$ cat config.mk
export PLATFORM = asap7
export DESIGN_NAME = dca_mru_inst_queue
export DESIGN_NICKNAME = d
export VERILOG_FILES = /design/src/rtl/dca_mru_inst_queue.sv
export SDC_FILE = /design/constraint.sdc
export NUM_CORES = 1
export LEC_CHECK = 0
export ABC_AREA = 1
export ABC_CLOCK_PERIOD_IN_PS = 410
export BUFFER_PORTS_ARGS = -buffer_cell BUFx2_ASAP7_75t_R
export CORE_MARGIN = 1
export CORE_UTILIZATION = 61
export CORNER = TC
export DETAILED_ROUTE_END_ITERATION = 6
export GPL_TIMING_DRIVEN = 0
export PLACE_DENSITY = 0.83
export REMOVE_ABC_BUFFERS = 1
export SLEW_MARGIN = 40
export SYNTH_ARGS = -nofsm -noshare
export SYNTH_HDL_FRONTEND = slang
export SYNTH_SLANG_ARGS = --single-unit
export TNS_END_PERCENT = 30
$ cat constraint.sdc
# times in ps, capacitances in fF
create_clock -name clk -period 410 [get_ports clk]
set_input_delay 61.5 -clock clk [delete_from_list [all_inputs] [get_ports clk]]
set_output_delay 61.5 -clock clk [all_outputs]
set_load 2 [all_outputs]
$ cat src/rtl/dca_mru_inst_queue.sv
// rtl/dca_mru_inst_queue.sv - MRU instruction queue feeding the DCA MRU controller
//
// Buffers full MRU instructions from the host side and presents the head
// entry to the MRU controller as a held-valid request. The controller's
// one-cycle completion pulse retires the head entry.
//
// Ports:
//   clk            clock
//   rstnn          asynchronous active-low reset
//   clear          synchronous clear of pointers, counters and flags
//   push_valid     host offers push_inst
//   push_inst      instruction to enqueue
//   push_ready     queue not full
//   mru_inst_valid head entry valid (controller request)
//   mru_inst       head entry
//   mru_inst_done  controller completion pulse, pops the head
//   count          current occupancy
//   done_count     wrapping count of retired instructions
//   drained        one-cycle pulse after a pop empties the queue
//   err_underflow  sticky: done seen while empty
//   err_overflow   sticky: push offered while full

`ifndef BW_DCA_MRU_INST
`define BW_DCA_MRU_INST 64
`endif

module dca_mru_inst_queue #(
  parameter int DEPTH       = 4,
  parameter int BW_INST     = `BW_DCA_MRU_INST,
  parameter int BW_DONE_CNT = 16
) (
  input  logic                     clk,
  input  logic                     rstnn,
  input  logic                     clear,
  input  logic                     push_valid,
  input  logic [BW_INST-1:0]       push_inst,
  output logic                     push_ready,
  output logic                     mru_inst_valid,
  output logic [BW_INST-1:0]       mru_inst,
  input  logic                     mru_inst_done,
  output logic [$clog2(DEPTH):0]   count,
  output logic [BW_DONE_CNT-1:0]   done_count,
  output logic                     drained,
  output logic                     err_underflow,
  output logic                     err_overflow
);

  localparam int PW = $clog2(DEPTH);

  typedef logic [PW:0] ptr_t;

  logic [BW_INST-1:0] mem [DEPTH];
  ptr_t               wptr;
  ptr_t               rptr;
  logic               empty;
  logic               full;
  logic               push;
  logic               pop;

  // MSB of each pointer is the wrap bit: equal low bits with differing
  // wrap bits means the writer is a full lap ahead of the reader.
  assign empty = (wptr == rptr);
  assign full  = (wptr[PW] != rptr[PW]) && (wptr[PW-1:0] == rptr[PW-1:0]);
  assign count = wptr - rptr;

  assign push = push_valid & ~full;
  assign pop  = mru_inst_done & ~empty;

  assign push_ready     = ~full;
  assign mru_inst_valid = ~empty;
  assign mru_inst       = mem[rptr[PW-1:0]];

  // Storage is not reset; stale contents are never visible because
  // mru_inst is only meaningful while mru_inst_valid is high.
  always_ff @(posedge clk) begin
    if (!clear && push) begin
      mem[wptr[PW-1:0]] <= push_inst;
    end
  end

  always_ff @(posedge clk or negedge rstnn) begin
    if (!rstnn) begin
      wptr          <= '0;
      rptr          <= '0;
      done_count    <= '0;
      drained       <= 1'b0;
      err_underflow <= 1'b0;
      err_overflow  <= 1'b0;
    end else if (clear) begin
      wptr          <= '0;
      rptr          <= '0;
      done_count    <= '0;
      drained       <= 1'b0;
      err_underflow <= 1'b0;
      err_overflow  <= 1'b0;
    end else begin
      if (push) begin
        wptr <= wptr + ptr_t'(1);
      end
      if (pop) begin
        rptr       <= rptr + ptr_t'(1);
        done_count <= done_count + BW_DONE_CNT'(1);
      end
      // A push in the same cycle refills the queue, so no drain event.
      drained <= pop & (count == ptr_t'(1)) & ~push;
      if (mru_inst_done && empty) begin
        err_underflow <= 1'b1;
      end
      if (push_valid && full) begin
        err_overflow <= 1'b1;
      end
    end
  end

endmodule

==> reports/qor.csv, run 1 <==
stage,metric,value,unit
synth,synthDistinctLibCells,30,
cts,numCtsBuffers,36,
worst_setup_path,crit_path_cell_trace,BUFx6f -> BUFx12f -> INVx8 -> BUFx16f -> NOR2x2 -> BUFx12f -> BUFx12f -> BUFx12f -> AO221x1 -> BUFx3,
min_path,worstHoldEndpoint,err_overflow,
detailed_routing,firstDrtPassIters,4,
min_path,min_path_cells,3,
power,p_seq_share,40.1,%
final_layout,final_util,74.1,%
detailed_routing,ant_nets,0,
detailed_routing,wl_per_cell,2.45,um
worst_setup_path,worstPathArrival,373,ps
worst_setup_path,r2r_end,mem[0][24],
sta,fin_crit_sh,106,%
place,port_buffers,156,
place,place_area,259,sq um
detailed_routing,route.vias.total,17494,
worst_setup_path,critPathMaxStageDelay,66,ps
die,start_util,62.0,%
final_layout,final_area,282,sq um
final_layout,layout-drive-gt1-share,25.9,%
grt,grt_pass1_vias,16232,
place,gp_congestion,0.525,
job,maxCapViolCount,0,
die,die_w,21.7,um
power,p_leak,252,nW
place,dp_hpwl,3.78,mm
cts,clk_pin_slew_worst_paths,16,ps
grt,grt_pass1_wl,8.57,mm
worst_setup_path,crit_fanout,6,
place,preCtsSetupSlack,-148,ps
worst_setup_path,end_kind,output pin,
final_layout,area_delta_synth_final,19.6,%
synth,ys.flop_type,DFFHQNx1,
synth,netlist_instances,1812,
cts,cts.path.max_buffers,3,
power,switchingPower,1.05,mW
sta,hold_viol_final,0,
die,die_area,470,sq um
synth,ys_seq_area_share,35.6,%
min_path,min-delay-start,push_valid,
run_status,violations,negative setup slack,
detailed_routing,drc,0,
detailed_routing,drt_iter0_markers,321,
die,die_h,21.7,um
power,vdd.ir_drop.worst,0.00365,V
synth,ys_warn_count,1,
cts,htreeDepth,2,
sta,tightest_slew,144,ps
detailed_routing,dr.max_layer_used,M5,
sta,fmax,2300,MHz
power,switching_share,32.7,%
synth,ys_ff_latch,281,
worst_setup_path,cp_slowest_cell,DFFASRHQNx1,
power,p_per_area,11400,nW/um^2
cts,clkLatencyLatePin,96,ps
sta,slew-limit-headroom,55.0,%
final_layout,diodes,0,
die,core,381,sq um
final_layout,nets,2187,
final_layout,final_common_cell,INVx1,
worst_setup_path,path_buf_inv,8,
detailed_routing,vias_per_cell,7.66,
detailed_routing,routed_wl,5.59,mm
detailed_routing,m4WireLength,855,um
sta,grt_setup_unrepaired,true,
sta,finalMaxSlewViolations,0,
worst_setup_path,worstPathRequired,349,ps
power,power_frac_comb,40.1,%
cts,cts_sinks,281,
worst_setup_path,rr_startpoint,rptr[0],
final_layout,final_cell_mix,"INVx1, DFFHQNx1, NAND2x1",
detailed_routing,wirelength_m2,1.82,mm
cts,clockRootBuffer,BUFx4,
worst_setup_path,worstRegToRegCells,15,
worst_setup_path,rrSetupSlack,-16,ps
power,p_clk_share,19.8,%
synth,ys_async_sr_fraction,8.90,%
sta,period_needed,435,ps
die,rows,72,
worst_setup_path,cp-start-kind,flip-flop,
worst_setup_path,worstSetupPathType,flip-flop to output pin,
grt,grt_overflow_total,0,
synth,syn-cell-area,236,sq um
power,finalPower,3.22,mW
synth,avgSynthCellArea,0.130,sq um
cts,cts_tree,built,
final_layout,final.fill_count,1633,
sta,finClkSkew,6.84,ps
detailed_routing,m3WireLength,2.76,mm
grt,grt.total_usage,13.9,%
sta,worst_slack,-24.6,ps
grt,grt_max_degree,38,
sta,finalSetupViolCount,129,
min_path,min_path_type,input pin to flip-flop,
power,p_int,2.17,mW
worst_setup_path,crit_family,buffers and inverters,
run_status,status,finished with violations,
die,io_pins,157,
worst_setup_path,cpMostUsedCell,BUFx12f,
## sequential cells by signal (all words and copies together) (netlist names)
| register | flops |
|---|---|
| drained | 1 |
| done_count | 16 |
| rptr | 3 |
| err_overflow | 1 |
| mem | 256 |
| err_underflow | 1 |
| wptr | 3 |
## worst min-delay path: stages
cell	delay (ps)
BUFx2	19
AO21x1	21
AND2x2	18
## power by group through the flow
stage | Sequential [mW] | Combinational [mW] | Clock (mW)
6_report | 1.29 | 1.29 | 0.637
5_1_grt | 1.30 | 1.35 | 0.662
3_5_place_dp | 1.32 | 1.18 | 0
2_1_floorplan | 1.31 | 0.886 | 0
4_1_cts | 1.29 | 1.26 | 0.634
3_3_place_gp | 1.32 | 1.09 | 0
## cell type report
type	count	area [sq um]	area share, %
tie cells	25	1.09	0.387
multi-input cells	1084	123	43.4
inverters	294	13.2	4.67
flip-flops and latches	281	84.1	29.8
repair buffers	395	49.2	17.4
well taps	144	4.20	1.49
clock inverters	2	0.146	0.0516
clock buffers	58	7.84	2.78
## Yosys cell counts (2+ instances only)
master,count,area (sq um)
NOR2x2,2,0.292
AO221x1,64,9.33
DFFASRHQNx1,25,9.48
OAI21x1,205,23.9
DFFHQNx1,256,74.6
NOR3x1,3,0.481
XOR2x2,4,0.642
AO21x1,137,12.0
NAND2x1,217,19.0
BUFx4f,8,0.933
BUFx3,14,1.22
OA21x2,2,0.204
BUFx12f,21,5.51
XNOR2x2,4,0.642
BUFx5,4,0.467
AND2x2,74,6.47
NAND3x1,196,31.4
AOI21x1,76,8.86
BUFx6f,11,1.60
BUFx2,88,6.42
AND3x1,6,0.525
BUFx4,6,0.612
OR3x1,66,5.77
INVx1,294,12.9
NOR2x1,24,2.10
## worst max path at each step
stage / from / cells past startpoint / endpoint
3_3_place_gp: rptr[0] / 6 / mem[3][56]
6_report: rptr[0] / 10 / mru_inst[19]
5_1_grt: rptr[0] / 10 / mru_inst[57]
4_1_cts: rptr[0] / 12 / mru_inst[20]
2_1_floorplan: rptr[0] / 6 / wptr[0]
3_5_place_dp: rptr[0] / 15 / mem[3][29]
## kinds of logic after synthesis
family                     after synthesis  share of synthesized area [%]
adders and majority gates                1                         0.0865
AOI/OAI and AO/OA                      486                           23.1
and+or+nand+nor                        589                           28.0
buffers and inverters                  446                           12.5
DFF                                    281                           35.6
other                                    1                         0.0185
xor gates and xnor gates                 8                          0.543
## per-layer routing
metal / global-route usage [%] / vias to the layer above
M7: 0 / -
M2: 32.4 / 9416
M5: 2.82 / 0
M3: 28.6 / 1427
M1: - / 6479
M6: 0 / 0
M4: 3.63 / 172
## timing repair
item	in CTS	in global routing
hold endpoints to repair	218	1
setup buffers	33	10
endpoints found under the setup margin	248	165
gates resized for setup	82	70
hold buffers	67	1
pin swaps	26	36
gates cloned	6	3
## stage by stage
step | std cells | hold slack (ps) | TNS, ps
2_1_floorplan | 1684 | 40.3 | -208581
3_3_place_gp | 1984 | 57.8 | -351249
3_5_place_dp | 2110 | 59.8 | -13795
4_1_cts | 2273 | 0.0541 | -2410
5_1_grt | 2283 | 5.79 | -2967
6_report | 2283 | 10.2 | -1614
No activity file was read; power rests on OpenSTA's default activity.
==> run 2, diff against run 1 <==
Settings changed: CELL_PAD_IN_SITES_DETAIL_PLACEMENT set to 0, CELL_PAD_IN_SITES_GLOBAL_PLACEMENT set to 1, CORE_UTILIZATION 61 to 48, PLACE_DENSITY 0.83 to unset, PLACE_DENSITY_LB_ADDON set to 0.1.
==> run 2 against run 1 <==
The run still ends with negative setup slack unresolved. Clock skew up 1.3 ps. Final area down 2.3%. Combinational power about the same. First-iteration DRC count up 21%. Clock-buffer cell count down 33. Global-route usage down 2.7 points. Core utilization down 17 points. Register-to-register slack worse by 6 ps. Fmax up 0.67%. Largest power group unchanged.
==> reports/qor.csv, run 2 (synthesis results as in run 1) <==
stage,metric,value,unit,change
sta,fmax,2320,MHz,was 2300 MHz
place,dp_hpwl,3.96,mm,was 3.78 mm
cts,clockRootBuffer,BUFx8,,was BUFx4
worst_setup_path,r2r_end,mem[1][5],,was mem[0][24]
final_layout,final_cells,2202,,was 2283
grt,grt_util_m4,2.53,%,was 3.63%
final_layout,diodes,0,,unchanged
worst_setup_path,crit_path_cell_trace,BUFx3 -> XNOR2x2 -> NAND2x1 -> OAI21x1 -> BUFx6f -> NOR2x2 -> BUFx16f -> BUFx12 -> BUFx12 -> BUFx12 -> BUFx10 -> NAND3x1 -> NAND2x1,,was BUFx6f -> BUFx12f -> INVx8 -> BUFx16f -> NOR2x2 -> BUFx12f -> BUFx12f -> BUFx12f -> AO221x1 -> BUFx3
power,p_leak,245,nW,was 252 nW
worst_setup_path,cp-start-kind,flip-flop,,unchanged
worst_setup_path,worstSetupPathType,flip-flop to flip-flop,,was flip-flop to output pin
detailed_routing,vias_per_cell,7.51,,was 7.66
die,die_w,24.2,um,was 21.7 um
grt,grt.total_usage,11.2,%,was 13.9%
power,switching_share,32.7,%,about the same
detailed_routing,route.vias.total,16530,,was 17.5k
worst_setup_path,rr_startpoint,rptr[0],,unchanged
power,p_int,2.13,mW,was 2.17 mW
cts,cts_sinks,281,,unchanged
final_layout,final.fill_count,2527,,was 1633
sta,tightest_slew,145,ps,was 144 ps
worst_setup_path,crit_family,buffers and inverters,,unchanged
grt,m3_usage,21.7,%,was 28.6%
cts,cts_tree,built,,unchanged
grt,grt_pass1_vias,14795,,was 16.2k
sta,fin_tns_setup,-726,ps,was -1614 ps
cts,cts.path.max_buffers,3,,unchanged
die,start_util,48.8,%,was 62.0%
grt,grt_overflow_total,0,,unchanged
worst_setup_path,worstPathArrival,501,ps,was 373 ps
worst_setup_path,crit_fanout,11,,was 6
final_layout,largest_reg_flops,256,,unchanged
min_path,min_path_type,input pin to flip-flop,,unchanged
worst_setup_path,crit_cells,13,,was 10
die,die_h,24.2,um,was 21.7 um
final_layout,final_common_cell,INVx1,,unchanged
job,maxCapViolCount,0,,unchanged
detailed_routing,drt_iter0_markers,389,,was 321
worst_setup_path,cpMostUsedCell,BUFx12,,was BUFx12f
detailed_routing,ant_nets,0,,unchanged
place,preCtsSetupSlack,-65.0,ps,was -148 ps
worst_setup_path,worstRegToRegCells,13,,was 15
sta,hold_viol_final,0,,unchanged
final_layout,final_area,276,sq um,was 282 sq um
sta,grt_setup_unrepaired,true,,unchanged
worst_setup_path,startpoint,rptr[0],,unchanged
sta,worst_slack,-21.7,ps,was -24.6 ps
final_layout,layout-drive-gt1-share,22.3,%,was 25.9%
cts,clk_pin_slew_worst_paths,18,ps,was 16 ps
sta,finalSetupViolCount,63,,was 129
sta,slew-limit-headroom,54.8,%,was 55.0%
cts,htreeDepth,1,,was 2
worst_setup_path,cp_slowest_cell,DFFASRHQNx1,,unchanged
final_layout,area_delta_synth_final,16.8,%,was 19.6%
sta,period_needed,432,ps,was 435 ps
worst_setup_path,worstPathRequired,480,ps,was 349 ps
power,power_frac_comb,40.3,%,was 40.1%
worst_setup_path,rrSetupSlack,-22,ps,was -16 ps
sta,fin_crit_sh,105,%,was 106%
grt,grt_pass1_wl,8.37,mm,was 8.57 mm
die,core,484,sq um,was 381 sq um
final_layout,nets,2102,,was 2187
final_layout,final_cell_mix,"INVx1, DFFHQNx1, NAND2x1",,unchanged
power,finalPower,3.17,mW,was 3.22 mW
detailed_routing,routed_wl,5.60,mm,was 5.59 mm
sta,fin_hold_ws,5.20,ps,was 10.2 ps
power,p_per_area,11500,nW/um^2,was 11400 nW/um^2
place,gp_congestion,0.520,,was 0.525
die,die_area,585,sq um,was 470 sq um
worst_setup_path,end_kind,flip-flop,,was output pin
place,port_buffers,156,,unchanged
grt,use_m2,28.2,%,was 32.4%
detailed_routing,firstDrtPassIters,4,,unchanged
detailed_routing,wl_per_cell,2.54,um,was 2.45 um
power,p_seq_share,40.6,%,was 40.1%
cts,clkLatencyLatePin,86,ps,was 96 ps
run_status,violations,negative setup slack,,unchanged
power,p_clk_share,19.2,%,was 19.8%
worst_setup_path,cp-endpoint,mem[1][5],,was mru_inst[19]
worst_setup_path,critPathMaxStageDelay,64,ps,was 66 ps
power,vdd.ir_drop.worst,0.00440,V,was 0.00365 V
run_status,status,finished with violations,,unchanged
place,dp.cells,2138,,was 2110
grt,busiest_layer,M2,,unchanged
final_layout,final_util,57.0,%,was 74.1%
cts,numCtsBuffers,17,,was 36
power,switchingPower,1.04,mW,was 1.05 mW
worst_setup_path,path_buf_inv,7,,was 8
sta,finalMaxSlewViolations,0,,unchanged
die,io_pins,157,,unchanged
sta,finClkSkew,8.12,ps,was 6.84 ps
die,rows,81,,was 72
grt,grt_max_degree,26,,was 38
place,place_area,262,sq um,was 259 sq um
detailed_routing,drc,0,,unchanged
run 2: cell types whose count changed in the layout (fill, tap and decap cells not counted), sizes merged:
cell	before	now
BUF	453	354
run 2: how the worst min path moves through the flow:
stage,from,endpoint,cells past startpoint
floorplan,rstnn,done_count[0],0
global placement,done_count[14],done_count[14],1
detailed placement,done_count[14],done_count[14],1
CTS,push_inst[45],mem[0][45],3
global route,push_inst[37],mem[3][37],3
finish,push_inst[29],mem[0][29],3
run 2: layer usage:
layer	vias to the layer above	wire length, um
M7	-	0
M6	0	0
M5	0	165
M4	115	538
M3	836	2610
M2	9284	2280
M1	6295	-
run 2: worst min-delay path, cell delays in order:
cell     delay (ps)
BUFx2            21
NAND3x1          16
NAND2x1           8
run 2: layout make-up:
type,count,area [sq um],share of cell area (%)
clock inverters,2,0.175,0.0634
well taps,162,4.72,1.71
flip-flops and latches,281,84.1,30.5
multi-input cells,1084,123,44.4
repair buffers,329,43.7,15.9
inverters,294,13.2,4.79
clock buffers,25,6.23,2.26
tie cells,25,1.09,0.396
run 2: timing repair:
item / in CTS / in global routing
hold buffers: 1 / 0
pin swaps: 9 / 28
cloned: 3 / 6
setup buffers: 17 / 11
endpoints found under the setup margin: 172 / 155
hold endpoints to repair: 25 / 0
gates resized for setup: 35 / 70
run 2: power groups by stage:
| stage | Clock [mW] | Sequential [mW] | Combinational (mW) |
|---|---|---|---|
| finish | 0.608 | 1.28 | 1.27 |
| detailed placement | 0 | 1.31 | 1.19 |
| CTS | 0.615 | 1.28 | 1.23 |
| global placement | 0 | 1.32 | 1.10 |
| global route | 0.636 | 1.29 | 1.34 |
| floorplan | 0 | 1.31 | 0.886 |
==> run 3, diff against run 2 <==
Settings changed: REMOVE_ABC_BUFFERS 1 to unset.
==> run 3 against run 2 <==
The flow now finishes without violations. Sequential power is essentially flat. Via count fell by 1.9%. Critical path type is now flip-flop to output pin. Hold slack lost 2.4 ps.
==> reports/qor.csv, run 3 (synthesis results as in run 1) <==
stage,metric,value,unit,change
place,dp_hpwl,3.91,mm,was 3.96 mm
die,die_h,24.2,um,unchanged
power,finalPower,3.12,mW,was 3.17 mW
die,die_w,24.2,um,unchanged
die,core,484,sq um,unchanged
detailed_routing,routed_wl,5.57,mm,was 5.60 mm
power,p_per_area,11800,nW/um^2,was 11500 nW/um^2
sta,slew-limit-headroom,60.8,%,was 54.8%
place,gp_congestion,0.554,,was 0.520
grt,grt_max_degree,26,,unchanged
worst_setup_path,worstSetupPathType,flip-flop to output pin,,was flip-flop to flip-flop
place,port_buffers,155,,was 156
cts,htreeDepth,1,,unchanged
detailed_routing,drc,0,,unchanged
worst_setup_path,worstPathRequired,349,ps,was 480 ps
sta,period_needed,402,ps,was 432 ps
final_layout,final_cell_mix,"INVx1, DFFHQNx1, BUFx2",,"was INVx1, DFFHQNx1, NAND2x1"
worst_setup_path,crit_path_cell_trace,BUFx6f -> INVx4 -> BUFx3 -> AO21x1 -> AOI21x1 -> AO221x1 -> BUFx2,,was BUFx3 -> XNOR2x2 -> NAND2x1 -> OAI21x1 -> BUFx6f -> NOR2x2 -> BUFx16f -> BUFx12 -> BUFx12 -> BUFx12 -> BUFx10 -> NAND3x1 -> NAND2x1
detailed_routing,vias_per_cell,7.36,,was 7.51
cts,cts.path.max_buffers,3,,unchanged
min_path,worstHoldEndpoint,mem[3][37],,was mem[0][29]
worst_setup_path,crit_fanout,10,,was 11
power,p_leak,210,nW,was 245 nW
sta,fin_tns_setup,0,ps,was -726 ps
worst_setup_path,r2r_end,mem[3][17],,was mem[1][5]
cts,clkLatencyLatePin,88,ps,was 86 ps
detailed_routing,dr.max_layer_used,M5,,unchanged
detailed_routing,drt_iter0_markers,311,,was 389
worst_setup_path,cp_slowest_cell,DFFASRHQNx1,,unchanged
min_path,min-delay-start,push_inst[37],,was push_inst[29]
run_status,status,finished clean,,was finished with violations
detailed_routing,route.vias.total,16220,,was 16.5k
detailed_routing,m4WireLength,384,um,was 538 um
cts,clk_pin_slew_worst_paths,20,ps,was 18 ps
cts,cts_sinks,281,,unchanged
cts,cts_tree,built,,unchanged
sta,grt_setup_unrepaired,true,,unchanged
final_layout,diodes,0,,unchanged
die,die_area,585,sq um,unchanged
sta,fmax,2490,MHz,was 2320 MHz
detailed_routing,ant_nets,0,,unchanged
grt,grt.total_usage,11.4,%,was 11.2%
cts,numCtsBuffers,18,,was 17
die,rows,81,,unchanged
final_layout,area_delta_synth_final,11.6,%,was 16.8%
sta,finalSetupViolCount,0,,was 63
detailed_routing,wirelength_m2,2.27,mm,was 2.28 mm
place,preCtsSetupSlack,10.5,ps,was -65.0 ps
worst_setup_path,critPathMaxStageDelay,66,ps,was 64 ps
worst_setup_path,rrSetupSlack,72,ps,was -22 ps
die,io_pins,157,,unchanged
die,start_util,48.8,%,unchanged
grt,grt_pass1_vias,15141,,was 14.8k
detailed_routing,firstDrtPassIters,4,,unchanged
worst_setup_path,rr_startpoint,rptr[0],,unchanged
worst_setup_path,worstRegToRegCells,10,,was 13
final_layout,nets,2101,,was 2102
sta,fin_crit_sh,97.9,%,was 105%
worst_setup_path,end_kind,output pin,,was flip-flop
final_layout,largest_reg_flops,256,,unchanged
grt,grt_pass1_wl,8.45,mm,was 8.37 mm
worst_setup_path,worstPathArrival,340,ps,was 501 ps
sta,fin_hold_ws,2.75,ps,was 5.20 ps
final_layout,final_common_cell,INVx1,,unchanged
sta,tightest_slew,125,ps,was 145 ps
sta,hold_viol_final,0,,unchanged
grt,grt_overflow_total,0,,unchanged
detailed_routing,wl_per_cell,2.53,um,was 2.54 um
power,vdd.ir_drop.worst,0.00444,V,was 0.00440 V
final_layout,layout-drive-gt1-share,22.0,%,was 22.3%
sta,worst_slack,8.45,ps,was -21.7 ps
sta,finClkSkew,8.25,ps,was 8.12 ps
job,maxCapViolCount,0,,unchanged
cts,clockRootBuffer,BUFx8,,unchanged
final_layout,final_util,54.4,%,was 57.0%
detailed_routing,m3WireLength,2.78,mm,was 2.61 mm
sta,finalMaxSlewViolations,0,,unchanged
min_path,min_path_type,input pin to flip-flop,,unchanged
min_path,min_path_cells,3,,unchanged
worst_setup_path,cp-start-kind,flip-flop,,unchanged
==> run 3: power by group <==
part	internal (mW)	total, mW	switching (mW)
sequential	1.18	1.28	0.0962
combinational	0.531	1.16	0.631
clock	0.360	0.672	0.312
total	2.08	3.12	1.04
==> run 3: critical path, delay by kind of cell (launching register included) <==
family | cells | cell delay, ps
buffers and inverters | 4 | 105
AO/OA/AOI/OAI | 3 | 69
flip-flops | 1 | 66
==> run 3: how the worst max path moves through the flow <==
stage / to / start / slack, ps / cells after the start
after global placement: count[1] / rptr[0] / 9 / 8
after CTS: count[1] / rptr[0] / 0.6 / 8
after detailed placement: count[1] / rptr[0] / 10 / 8
after floorplan: count[1] / rptr[0] / 75 / 7
after global routing: count[1] / rptr[0] / -4 / 8
final: mru_inst[8] / rptr[1] / 8 / 7
==> run 3: cell type report <==
cell class	instances	area, sq um
inverter	294	12.9
fill	2642	221
buffer	152	17.7
clock buffer	26	6.93
tap	162	4.72
sequential	281	84.1
timing repair buffer	175	12.8
multi-input combinational	1084	122
tie	25	1.09
clock inverter	4	0.700
==> run 3: metrics by stage <==
| step | cell area [sq um] | std cells |
|---|---|---|
| final | 264 | 2203 |
| after global routing | 264 | 2203 |
| after CTS | 263 | 2202 |
| after detailed placement | 253 | 2153 |
| after global placement | 253 | 2153 |
| after floorplan | 237 | 1836 |
==> run 3: per-layer routing <==
| metal | up-vias | global-route usage (%) |
|---|---|---|
| M7 | - | 0 |
| M6 | 0 | 0 |
| M1 | 6295 | - |
| M2 | 9105 | 27.4 |
| M5 | 0 | 1.78 |
| M3 | 694 | 23.7 |
| M4 | 126 | 2.22 |
==> run 3: what timing repair did <==
| item | CTS | global route |
|---|---|---|
| hold endpoints to repair | 39 | 0 |
| setup buffers | 4 | 0 |
| setup endpoints to repair | 66 | 66 |
| cloned | 0 | 1 |
| resized for setup | 31 | 18 |
| hold buffers | 15 | 0 |
| pin swaps | 1 | 1 |
